`src/rtl/axi4lite_pkg.sv`:
```
`default_nettype none
// ============================================================================
// Module      : axi4lite_pkg
// Description : Shared types and constants for the AXI4-Lite register slice
//               (channel buffering modes, skid state encoding, response codes).
// Revision    : 1.0 - initial release
// ============================================================================
package axi4lite_pkg;

   // Per-channel buffering mode
   typedef enum logic [1:0] {
      SLICE_BYPASS = 2'd0,
      SLICE_FWD    = 2'd1,
      SLICE_SKID   = 2'd2
   } slice_mode_e;

   // Occupancy of a full skid buffer: main entry is always older than skid
   typedef enum logic [1:0] {
      ST_EMPTY = 2'd0,
      ST_FULL1 = 2'd1,
      ST_FULL2 = 2'd2
   } skid_state_e;

   localparam logic [1:0] RESP_OKAY   = 2'b00;
   localparam logic [1:0] RESP_EXOKAY = 2'b01;
   localparam logic [1:0] RESP_SLVERR = 2'b10;
   localparam logic [1:0] RESP_DECERR = 2'b11;

   // One strobe bit per data byte
   function automatic int strb_width(input int data_width);
      return data_width / 8;
   endfunction

endpackage
`default_nettype wire

```
`src/rtl/axi4lite_skid_buf.sv`:
```
`default_nettype none
// ============================================================================
// Module      : axi4lite_skid_buf
// Description : One generic valid/ready channel stage. MODE selects bypass
//               (wires only), forward register, or two-entry full skid buffer
//               with a registered in_ready.
// Revision    : 1.0 - initial release
// ============================================================================
module axi4lite_skid_buf
   import axi4lite_pkg::*;
#(
   parameter int WIDTH = 32,
   parameter int MODE  = 2
) (
   input  logic             clk,
   input  logic             rst,
   input  logic             in_valid,
   output logic             in_ready,
   input  logic [WIDTH-1:0] in_data,
   output logic             out_valid,
   input  logic             out_ready,
   output logic [WIDTH-1:0] out_data
);

   generate
      if (MODE == int'(SLICE_FWD)) begin : g_fwd
         logic             valid_q;
         logic [WIDTH-1:0] data_q;

         // Ready looks through the stage when it is empty or draining this cycle
         assign in_ready  = !rst && (!valid_q || out_ready);
         assign out_valid = valid_q;
         assign out_data  = data_q;

         // Single pipeline register: load on input transfer, clear on output transfer
         always_ff @(posedge clk) begin
            if (rst) begin
               valid_q <= 1'b0;
               data_q  <= '0;
            end else if (in_valid && in_ready) begin
               valid_q <= 1'b1;
               data_q  <= in_data;
            end else if (valid_q && out_ready) begin
               valid_q <= 1'b0;
            end
         end

      end else if (MODE == int'(SLICE_SKID)) begin : g_skid
         skid_state_e      state_q, state_d;
         logic [WIDTH-1:0] main_q, main_d;
         logic [WIDTH-1:0] skid_q, skid_d;
         logic             ready_q;
         logic             in_xfer, out_xfer;

         assign in_xfer   = in_valid && ready_q;
         assign out_xfer  = (state_q != ST_EMPTY) && out_ready;
         assign in_ready  = ready_q;
         assign out_valid = (state_q != ST_EMPTY);
         assign out_data  = main_q;

         // Next occupancy and entry contents; skid only fills when the sink stalls
         always_comb begin
            state_d = state_q;
            main_d  = main_q;
            skid_d  = skid_q;
            case (state_q)
               ST_EMPTY: begin
                  if (in_xfer) begin
                     state_d = ST_FULL1;
                     main_d  = in_data;
                  end
               end
               ST_FULL1: begin
                  if (in_xfer && out_xfer) begin
                     main_d = in_data;
                  end else if (in_xfer) begin
                     skid_d  = in_data;
                     state_d = ST_FULL2;
                  end else if (out_xfer) begin
                     state_d = ST_EMPTY;
                  end
               end
               ST_FULL2: begin
                  if (out_xfer) begin
                     main_d  = skid_q;
                     state_d = ST_FULL1;
                  end
               end
               default: state_d = ST_EMPTY;
            endcase
         end

         // State, entries and the registered ready; ready drops only when both entries hold data
         always_ff @(posedge clk) begin
            if (rst) begin
               state_q <= ST_EMPTY;
               main_q  <= '0;
               skid_q  <= '0;
               ready_q <= 1'b0;
            end else begin
               state_q <= state_d;
               main_q  <= main_d;
               skid_q  <= skid_d;
               ready_q <= (state_d != ST_FULL2);
            end
         end

      end else begin : g_bypass
         logic unused_clk_rst;

         // Pure wires; clock and reset have no effect in this mode
         assign unused_clk_rst = clk ^ rst;
         assign out_valid      = in_valid;
         assign out_data       = in_data;
         assign in_ready       = out_ready;
      end
   endgenerate

endmodule
`default_nettype wire

```
`src/rtl/axi4lite_reg_slice.sv`:
```
`default_nettype none
// ============================================================================
// Module      : axi4lite_reg_slice
// Description : AXI4-Lite register slice. Each of AW, W, B, AR, R gets its own
//               buffering stage; request channels flow s->m, responses m->s.
// Revision    : 1.0 - initial release
// ============================================================================
module axi4lite_reg_slice
   import axi4lite_pkg::*;
#(
   parameter int ADDR_WIDTH = 6,
   parameter int DATA_WIDTH = 32,
   parameter int AW_MODE    = 2,
   parameter int W_MODE     = 2,
   parameter int B_MODE     = 2,
   parameter int AR_MODE    = 2,
   parameter int R_MODE     = 2
) (
   input  logic                    ACLK,
   input  logic                    ARESET,
   input  logic [ADDR_WIDTH-1:0]   s_AWADDR,
   input  logic                    s_AWVALID,
   output logic                    s_AWREADY,
   output logic [ADDR_WIDTH-1:0]   m_AWADDR,
   output logic                    m_AWVALID,
   input  logic                    m_AWREADY,
   input  logic [DATA_WIDTH-1:0]   s_WDATA,
   input  logic [DATA_WIDTH/8-1:0] s_WSTRB,
   input  logic                    s_WVALID,
   output logic                    s_WREADY,
   output logic [DATA_WIDTH-1:0]   m_WDATA,
   output logic [DATA_WIDTH/8-1:0] m_WSTRB,
   output logic                    m_WVALID,
   input  logic                    m_WREADY,
   output logic [1:0]              s_BRESP,
   output logic                    s_BVALID,
   input  logic                    s_BREADY,
   input  logic [1:0]              m_BRESP,
   input  logic                    m_BVALID,
   output logic                    m_BREADY,
   input  logic [ADDR_WIDTH-1:0]   s_ARADDR,
   input  logic                    s_ARVALID,
   output logic                    s_ARREADY,
   output logic [ADDR_WIDTH-1:0]   m_ARADDR,
   output logic                    m_ARVALID,
   input  logic                    m_ARREADY,
   output logic [DATA_WIDTH-1:0]   s_RDATA,
   output logic [1:0]              s_RRESP,
   output logic                    s_RVALID,
   input  logic                    s_RREADY,
   input  logic [DATA_WIDTH-1:0]   m_RDATA,
   input  logic [1:0]              m_RRESP,
   input  logic                    m_RVALID,
   output logic                    m_RREADY
);

   localparam int STRB_W = strb_width(DATA_WIDTH);

   // Write address, upstream to downstream
   axi4lite_skid_buf #(.WIDTH(ADDR_WIDTH), .MODE(AW_MODE)) u_aw (
      .clk       (ACLK),
      .rst       (ARESET),
      .in_valid  (s_AWVALID),
      .in_ready  (s_AWREADY),
      .in_data   (s_AWADDR),
      .out_valid (m_AWVALID),
      .out_ready (m_AWREADY),
      .out_data  (m_AWADDR)
   );

   // Write data with strobes, upstream to downstream
   axi4lite_skid_buf #(.WIDTH(DATA_WIDTH + STRB_W), .MODE(W_MODE)) u_w (
      .clk       (ACLK),
      .rst       (ARESET),
      .in_valid  (s_WVALID),
      .in_ready  (s_WREADY),
      .in_data   ({s_WSTRB, s_WDATA}),
      .out_valid (m_WVALID),
      .out_ready (m_WREADY),
      .out_data  ({m_WSTRB, m_WDATA})
   );

   // Write response, downstream to upstream
   axi4lite_skid_buf #(.WIDTH(2), .MODE(B_MODE)) u_b (
      .clk       (ACLK),
      .rst       (ARESET),
      .in_valid  (m_BVALID),
      .in_ready  (m_BREADY),
      .in_data   (m_BRESP),
      .out_valid (s_BVALID),
      .out_ready (s_BREADY),
      .out_data  (s_BRESP)
   );

   // Read address, upstream to downstream
   axi4lite_skid_buf #(.WIDTH(ADDR_WIDTH), .MODE(AR_MODE)) u_ar (
      .clk       (ACLK),
      .rst       (ARESET),
      .in_valid  (s_ARVALID),
      .in_ready  (s_ARREADY),
      .in_data   (s_ARADDR),
      .out_valid (m_ARVALID),
      .out_ready (m_ARREADY),
      .out_data  (m_ARADDR)
   );

   // Read data with response, downstream to upstream
   axi4lite_skid_buf #(.WIDTH(DATA_WIDTH + 2), .MODE(R_MODE)) u_r (
      .clk       (ACLK),
      .rst       (ARESET),
      .in_valid  (m_RVALID),
      .in_ready  (m_RREADY),
      .in_data   ({m_RRESP, m_RDATA}),
      .out_valid (s_RVALID),
      .out_ready (s_RREADY),
      .out_data  ({s_RRESP, s_RDATA})
   );

endmodule
`default_nettype wire

```
`config.mk`:
```
export PLATFORM = ihp-sg13g2
export DESIGN_NAME = axi4lite_reg_slice
export DESIGN_NICKNAME = d
export VERILOG_FILES = /design/src/rtl/axi4lite_pkg.sv /design/src/rtl/axi4lite_skid_buf.sv /design/src/rtl/axi4lite_reg_slice.sv
export SDC_FILE = /design/constraint.sdc
export NUM_CORES = 1
export LEC_CHECK = 0
export BUFFER_PORTS_ARGS = -buffer_cell sg13g2_buf_2
export CORE_MARGIN = 20
export CORE_UTILIZATION = 56
export CTS_CLUSTER_DIAMETER = 60
export DETAILED_ROUTE_END_ITERATION = 7
export GPL_TIMING_DRIVEN = 0
export PLACE_DENSITY_LB_ADDON = 0.2
export SLEW_MARGIN = 20
export SYNTH_ARGS = -nofsm -noshare
export SYNTH_HDL_FRONTEND = slang
export SYNTH_HIERARCHICAL = 1
export SYNTH_SLANG_ARGS = --single-unit
```
`constraint.sdc`:
```
create_clock -name ACLK -period 1.25 [get_ports ACLK]
set_clock_uncertainty 0.15 [all_clocks]
set_input_delay 0.125 -clock ACLK [delete_from_list [all_inputs] [get_ports ACLK]]
set_output_delay 0.125 -clock ACLK [all_outputs]
set_load 0.02 [all_outputs]
```
### Word level (Yosys, flattened, before mapping)

Cells that the tools add are included.

| storage, ports and cells | value |
|---|---|
| bits in registers | 183 |
| latch bits | 0 |
| memory bits (writable) | 0 |
| memory bits (read-only) | 0 |
| input port bits | 96 |
| output and inout bits | 94 |
| memories kept | 0 |

| cells by class | value |
|---|---|
| add/sub/neg operators | 0 |
| $mul | 0 |
| div/mod/pow operators | 0 |
| order comparisons | 0 |
| equality and inequality tests | 30 |
| shift-type cells | 0 |
| multiplexer cells | 50 |
| bitwise operators | 5 |
| reductions and logical operators | 40 |

Operator list:

| kind | count |
|---|---|
| two-way mux 36 bit | 3 |
| case mux 36 bit (3 select lines) | 1 |
| two-way mux 34 bit | 3 |
| case mux 34 bit (3 select lines) | 1 |
| two-way mux 2 bit | 28 |
| two-way mux 6 bit | 6 |
| case mux 2 bit (3 select lines) | 6 |
| case mux 6 bit (3 select lines) | 2 |
| inequality test 2 x 1 -> 1 bit, second input constant | 15 |
| AND reduction 4 bit | 5 |
| logical AND 1 bit | 15 |
| AND reduction 3 bit | 5 |
| nonzero test 3 bit | 5 |
| equality test 2 x 1 -> 1 bit, second input constant | 5 |
| equality test 2 bit, second input constant | 5 |
| zero test 2 bit | 5 |
| inequality test 2 bit, second input constant | 5 |
| nonzero test 2 bit | 5 |
| inverter 1 bit | 5 |

### Depth between registers and ports, before layout

| depth | value |
|---|---|
| depth in word-level cells | 7 |
| gate-level depth with buffers | 6 |
| mapped depth without buffers | 4 |

### Hierarchy

Netlist, hierarchy kept.

Modules (own cells, without submodules):

| module | times used | cells each | area an instance (um2) | seq. area each (um2) |
|---|---|---|---|---|
| axi4lite_skid_buf at u_w | 1 | 417 | 6,961.9 | 3,674.2 |
| axi4lite_skid_buf at u_r | 1 | 397 | 6,617.1 | 3,478.2 |
| axi4lite_skid_buf at u_ar ... | 2 | 75 | 1,449.7 | 734.8 |
| axi4lite_skid_buf at u_b | 1 | 40 | 675.0 | 342.9 |

### Worst setup path after synthesis

OpenSTA, ideal clock, no wires.

| timing | value |
|---|---|
| path type | flip-flop to flip-flop |
| start | register u_w.g_skid.ready_q (netlist: u_w/in_ready) |
| end | register u_w.g_skid.main_q[12] (netlist: u_w/out_data[12]) |
| data arrival time | 0.918 ns |
| required time | 0.982 ns |
| path slack | 0.064 ns |
| stages on the path, launching flop included | 7 |
| clock period less this slack | 1.186 ns |
| cell sequence | dfrbpq_1 -> nand3b_1 -> a21o_1 -> and2_2 -> buf_16 -> buf_16 -> mux2_1 |

| on the way | value |
|---|---|
| cells in the longest elaborated chain, start to end | 4 |
| elaborated cells between the ends (all ways) | 5 |

RTL lines:

| item | RTL line | RTL |
|---|---|---|
| from (decl) | axi4lite_skid_buf.sv:52 | `logic ready_q;` |
| from (signal assigned) | axi4lite_skid_buf.sv:104 | `ready_q <= (state_d != ST_FULL2);` |
| logical AND 1 bit (*) | axi4lite_skid_buf.sv:55 | `assign in_xfer = in_valid && ready_q;` |
| logical AND 1 bit | axi4lite_skid_buf.sv:74 | `if (in_xfer && out_xfer) begin` |
| inequality test 2 x 1 -> 1 bit (no source line) | n/a |  |
| AND reduction 4 bit (no source line) (*) | n/a |  |
| to (signal assigned) | axi4lite_skid_buf.sv:102 | `main_q <= main_d;` |
| to (decl) | axi4lite_skid_buf.sv:50 | `logic [WIDTH-1:0] main_q, main_d;` |

Every way passes the cells marked *; elsewhere a longest branch is shown, timed or not.
A chain may end at the register's enable or synchronous reset.

### Final worst setup path

| timing | value |
|---|---|
| start | register u_w.g_skid.state_q[1] |
| end | register u_w.g_skid.main_q[20] (netlist: u_w/out_data[20]) |

| on the way | value |
|---|---|
| cells in the longest elaborated chain, start to end | 5 |
| elaborated cells between the ends (all ways) | 12 |

RTL lines:

| item | RTL line | RTL |
|---|---|---|
| from (decl) | axi4lite_skid_buf.sv:49 | `skid_state_e state_q, state_d;` |
| from (signal assigned) | axi4lite_skid_buf.sv:101 | `state_q <= state_d;` |
| nonzero test 2 bit | axi4lite_skid_buf.sv:56 | `assign out_xfer = (state_q != ST_EMPTY) && out_ready;` |
| logical AND 1 bit | axi4lite_skid_buf.sv:56 |  |
| logical AND 1 bit | axi4lite_skid_buf.sv:74 |  |
| inequality test 2 x 1 -> 1 bit (no source line) | n/a |  |
| AND reduction 4 bit (no source line) | n/a |  |

Parallel ways exist; a longest one is shown, timed or not.

==> results.py <==
metrics = {
    "min_path": {
        "min_path_cells": 4,
        "hp-start": "ARESET",
        "worstHoldPathType": "input port to flop",
    },
    "global_route": {
        "grt_pass1_vias": 9046,
        "grt_max_degree": 17,
        "grt_pass1_wl_um": 64800,
        "grtUsageTotal": 0.122,
        "grt_overflow": 0,
        "antenna_found_initial": 0,
    },
    "logic_synthesis": {
        "synth-seq-cells": 183,
        "syn_inst": 1004,
        "syn_avg_cell_area_um2": 17.1,
        "yosysWarnings": 8,
        "syn-cell-area_mm2": 0.0172,
        "yosysSeqAreaShare": 0.523,
        "yosysUniqueCellTypes": 22,
    },
    "outcome": {
        "violations": "fanout limit, setup timing",
        "status": "finished with violations",
    },
    "worst_setup_path": {
        "critPathBufInv": 3,
        "cp.arrival_ps": 1510,
        "worstSetupPathType": "flop to flop",
        "crit_required_ps": 1350,
        "reg2reg_depth": 7,
        "cp_top_family": "simple AND/OR/NAND/NOR gates",
        "path_common_cell": "buf_16",
        "r2r-start": "u_w/g_skid.state_q[1]$_SDFF_PP0_",
        "cp_slowest_cell": "nand3b_1",
        "path_depth": 7,
        "cp-startpoint": "u_w/g_skid.state_q[1]$_SDFF_PP0_",
        "crit_chain": "nand3b_1 > a21o_1 > and2_2 > buf_16 > buf_16 > buf_1 > mux2_1",
        "cp_max_fo": 6,
        "end_kind": "flop",
        "worst_setup_path_start_kind": "flop",
        "critPathMaxStageDelay_ps": 230,
    },
    "route": {
        "wl_metal2_um": 27900,
        "dr.pass1.iters": 5,
        "wl_metal4_um": 5930,
        "top_layer_used": "Metal5",
        "dr.first_iter.drc_count": 830,
        "via_per_inst": 6.18,
        "vias": 10200,
        "drc_errors": 0,
        "drt.antenna.violating_nets": 0,
        "post_drt_wl_per_cell_um": 32.3,
        "route.metal3.wl_um": 19300,
        "drt-total-wl_um": 53200,
    },
    "timing": {
        "finalSetupViolCount": 143,
        "final_hold_viol_count": 0,
        "slew_headroom": 0.899,
        "fin_crit_sh": 1.12,
        "fin_tns_setup_ps": -10800,
        "rsz0062_at_grt": "yes",
        "final.setup.worst_slack_ps": -152,
        "fmax_mhz": 713,
        "finalMaxSlewViolations": 0,
        "tightestPinTransition_ps": 254,
        "post-route-min-period_ps": 1400,
        "drv_fanout": 1,
    },
    "clocking": {
        "clk_path_buf_depth": 3,
        "cts_tree": "done",
        "clk_latency_ps": 370,
        "cts-buffers-inserted": 49,
        "clock-sinks": 183,
        "clkTransAtPathRegs_ps": 30,
        "ctsRootBufferMaster": "buf_8",
        "h-tree-depth": 5,
    },
    "floorplanning": {
        "die_h_um": 215,
        "taps": 0,
        "die_w_um": 215,
        "fp-row-count": 45,
        "io_pins": 190,
        "core_area_mm2": 0.0297,
        "initial_utilization": 0.577,
        "fp.dieArea_mm2": 0.0462,
    },
    "place": {
        "hpwl_um": 28200,
        "port_buffers": 189,
        "gp_congestion": 0.536,
        "dpl_cell_area_mm2": 0.0206,
    },
    "power_and_ir_drop": {
        "swShare": 0.188,
        "power_frac_seq": 0.518,
        "power.leakage_nw": 525,
        "power.share.clock": 0.365,
        "power.switching_mw": 3.02,
        "p_int_mw": 13.1,
        "p_total_mw": 16.1,
        "p_per_area_mw_per_mm2": 621,
        "comb_power_share": 0.117,
        "ir_drop_mv": 19.6,
    },
    "finish": {
        "post-route-cell-area_mm2": 0.0259,
        "fillers": 828,
        "diodes": 0,
        "nets": 1736,
        "utilization": 0.872,
        "drive_gt1_frac": 0.290,
        "final_cell_mix": "nand2_1 (241), buf_2 (228), tiehi (183), dfrbpq_1 (178), nor2b_1 (118)",
        "final_common_cell": "nand2_1",
        "syn_to_final_growth_pct": 51.1,
    },
    "run": {
        "max_cap_viol_count": 0,
    },
}
==> repair_timing <==
item | 4_1_cts | 5_1_grt
hold buffers | 97 | 0
endpoints found under the setup margin | 128 | 147
setup buffers | 22 | 38
gates cloned | 0 | 0
hold endpoints to repair | 183 | 0
pin swaps | 6 | 56
gates resized for setup | 111 | 175
==> worst min-delay path, cell delays in order <==
cell	delay, ps
buf_2	90
buf_2	120
buf_1	160
a21oi_1	70
==> registers in the layout, indices dropped and copies added (netlist names) <==
signal	count
u_ar/g_skid.skid_q	6
u_ar/g_skid.state_q	2
u_ar/in_ready	1
u_ar/out_data	6
u_aw/g_skid.skid_q	6
u_aw/g_skid.state_q	2
u_aw/in_ready	1
u_aw/out_data	6
u_b/g_skid.skid_q	2
u_b/g_skid.state_q	2
u_b/in_ready	1
u_b/out_data	2
u_r/g_skid.skid_q	34
u_r/g_skid.state_q	2
u_r/in_ready	1
u_r/out_data	34
u_w/g_skid.skid_q	36
u_w/g_skid.state_q	2
u_w/in_ready	1
u_w/out_data	36
==> Yosys cell counts, drive strengths merged <==
| library cell | instances | area (um^2) |
|---|---|---|
| nand2 | 302 | 2190 |
| dfrbpq | 183 | 8960 |
| a21oi | 150 | 1360 |
| nor2b | 122 | 1110 |
| mux2 | 114 | 2090 |
| buf | 72 | 893 |
| inv | 12 | 65.3 |
| nand2b | 10 | 90.7 |
| o21ai | 10 | 90.7 |
| a21o | 7 | 88.9 |
| nor2 | 6 | 43.5 |
| nand3b | 5 | 63.5 |
| tiehi | 5 | 36.3 |
| and2 | 2 | 21.8 |
| nand4 | 2 | 21.8 |
| nand3 | 1 | 9.07 |
| or2 | 1 | 10.9 |
==> power by group through the flow <==
stage / combinational [mW] / sequential [mW] / clock, mW
after floorplan: 0.745 / 8.48 / 0
after global placement: 1.26 / 8.37 / 0
after detailed placement: 1.32 / 8.38 / 0
after CTS: 1.64 / 8.32 / 5.75
after global routing: 1.98 / 8.34 / 6.11
final: 1.88 / 8.33 / 5.88
==> routing by layer <==
| layer | vias up | global-route usage |
|---|---|---|
| Metal5 | - | 0 |
| Metal4 | 7 | 0.00357 |
| Metal3 | 748 | 0.165 |
| Metal2 | 4878 | 0.341 |
| Metal1 | 4540 | - |
==> metrics by stage <==
step	worst slack (ps)	instances	hold slack (ps)
after floorplan	63.6	1182	27.7
after global placement	-213	1371	135
after detailed placement	-651	1436	137
after CTS	-30.5	1609	71.0
after global routing	-222	1647	112
final	-152	1647	108
==> kinds of logic after synthesis <==
| group | synth area share |
|---|---|
| simple gates | 0.208 |
| flops | 0.523 |
| compound gates | 0.0898 |
| mux | 0.122 |
| buf+inv | 0.0558 |
| other cells | 0.00212 |
==> layout make-up <==
| class | count | area [um^2] | area share |
|---|---|---|---|
| buffer | 69 | 1080 | 0.0415 |
| clock buffer | 49 | 1500 | 0.0580 |
| clock inverter | 9 | 49.0 | 0.00189 |
| inverter | 12 | 65.3 | 0.00252 |
| multi-input combinational | 732 | 7700 | 0.297 |
| sequential | 183 | 8970 | 0.346 |
| tie | 183 | 1330 | 0.0513 |
| timing repair buffer | 410 | 5210 | 0.201 |
==> path summary, 6_finish.rpt <==
path,endpoint,slack (ps)
max,u_w/out_data[20]$_SDFFE_PP0P_,-150
min,u_b/g_skid.skid_q[0]$_SDFFE_PP0P_,110
max reg2reg,u_w/out_data[20]$_SDFFE_PP0P_,-150
min reg2reg,u_w/g_skid.skid_q[23]$_SDFFE_PP0P_,150
Note: power is estimated with default switching activity, not from simulation.
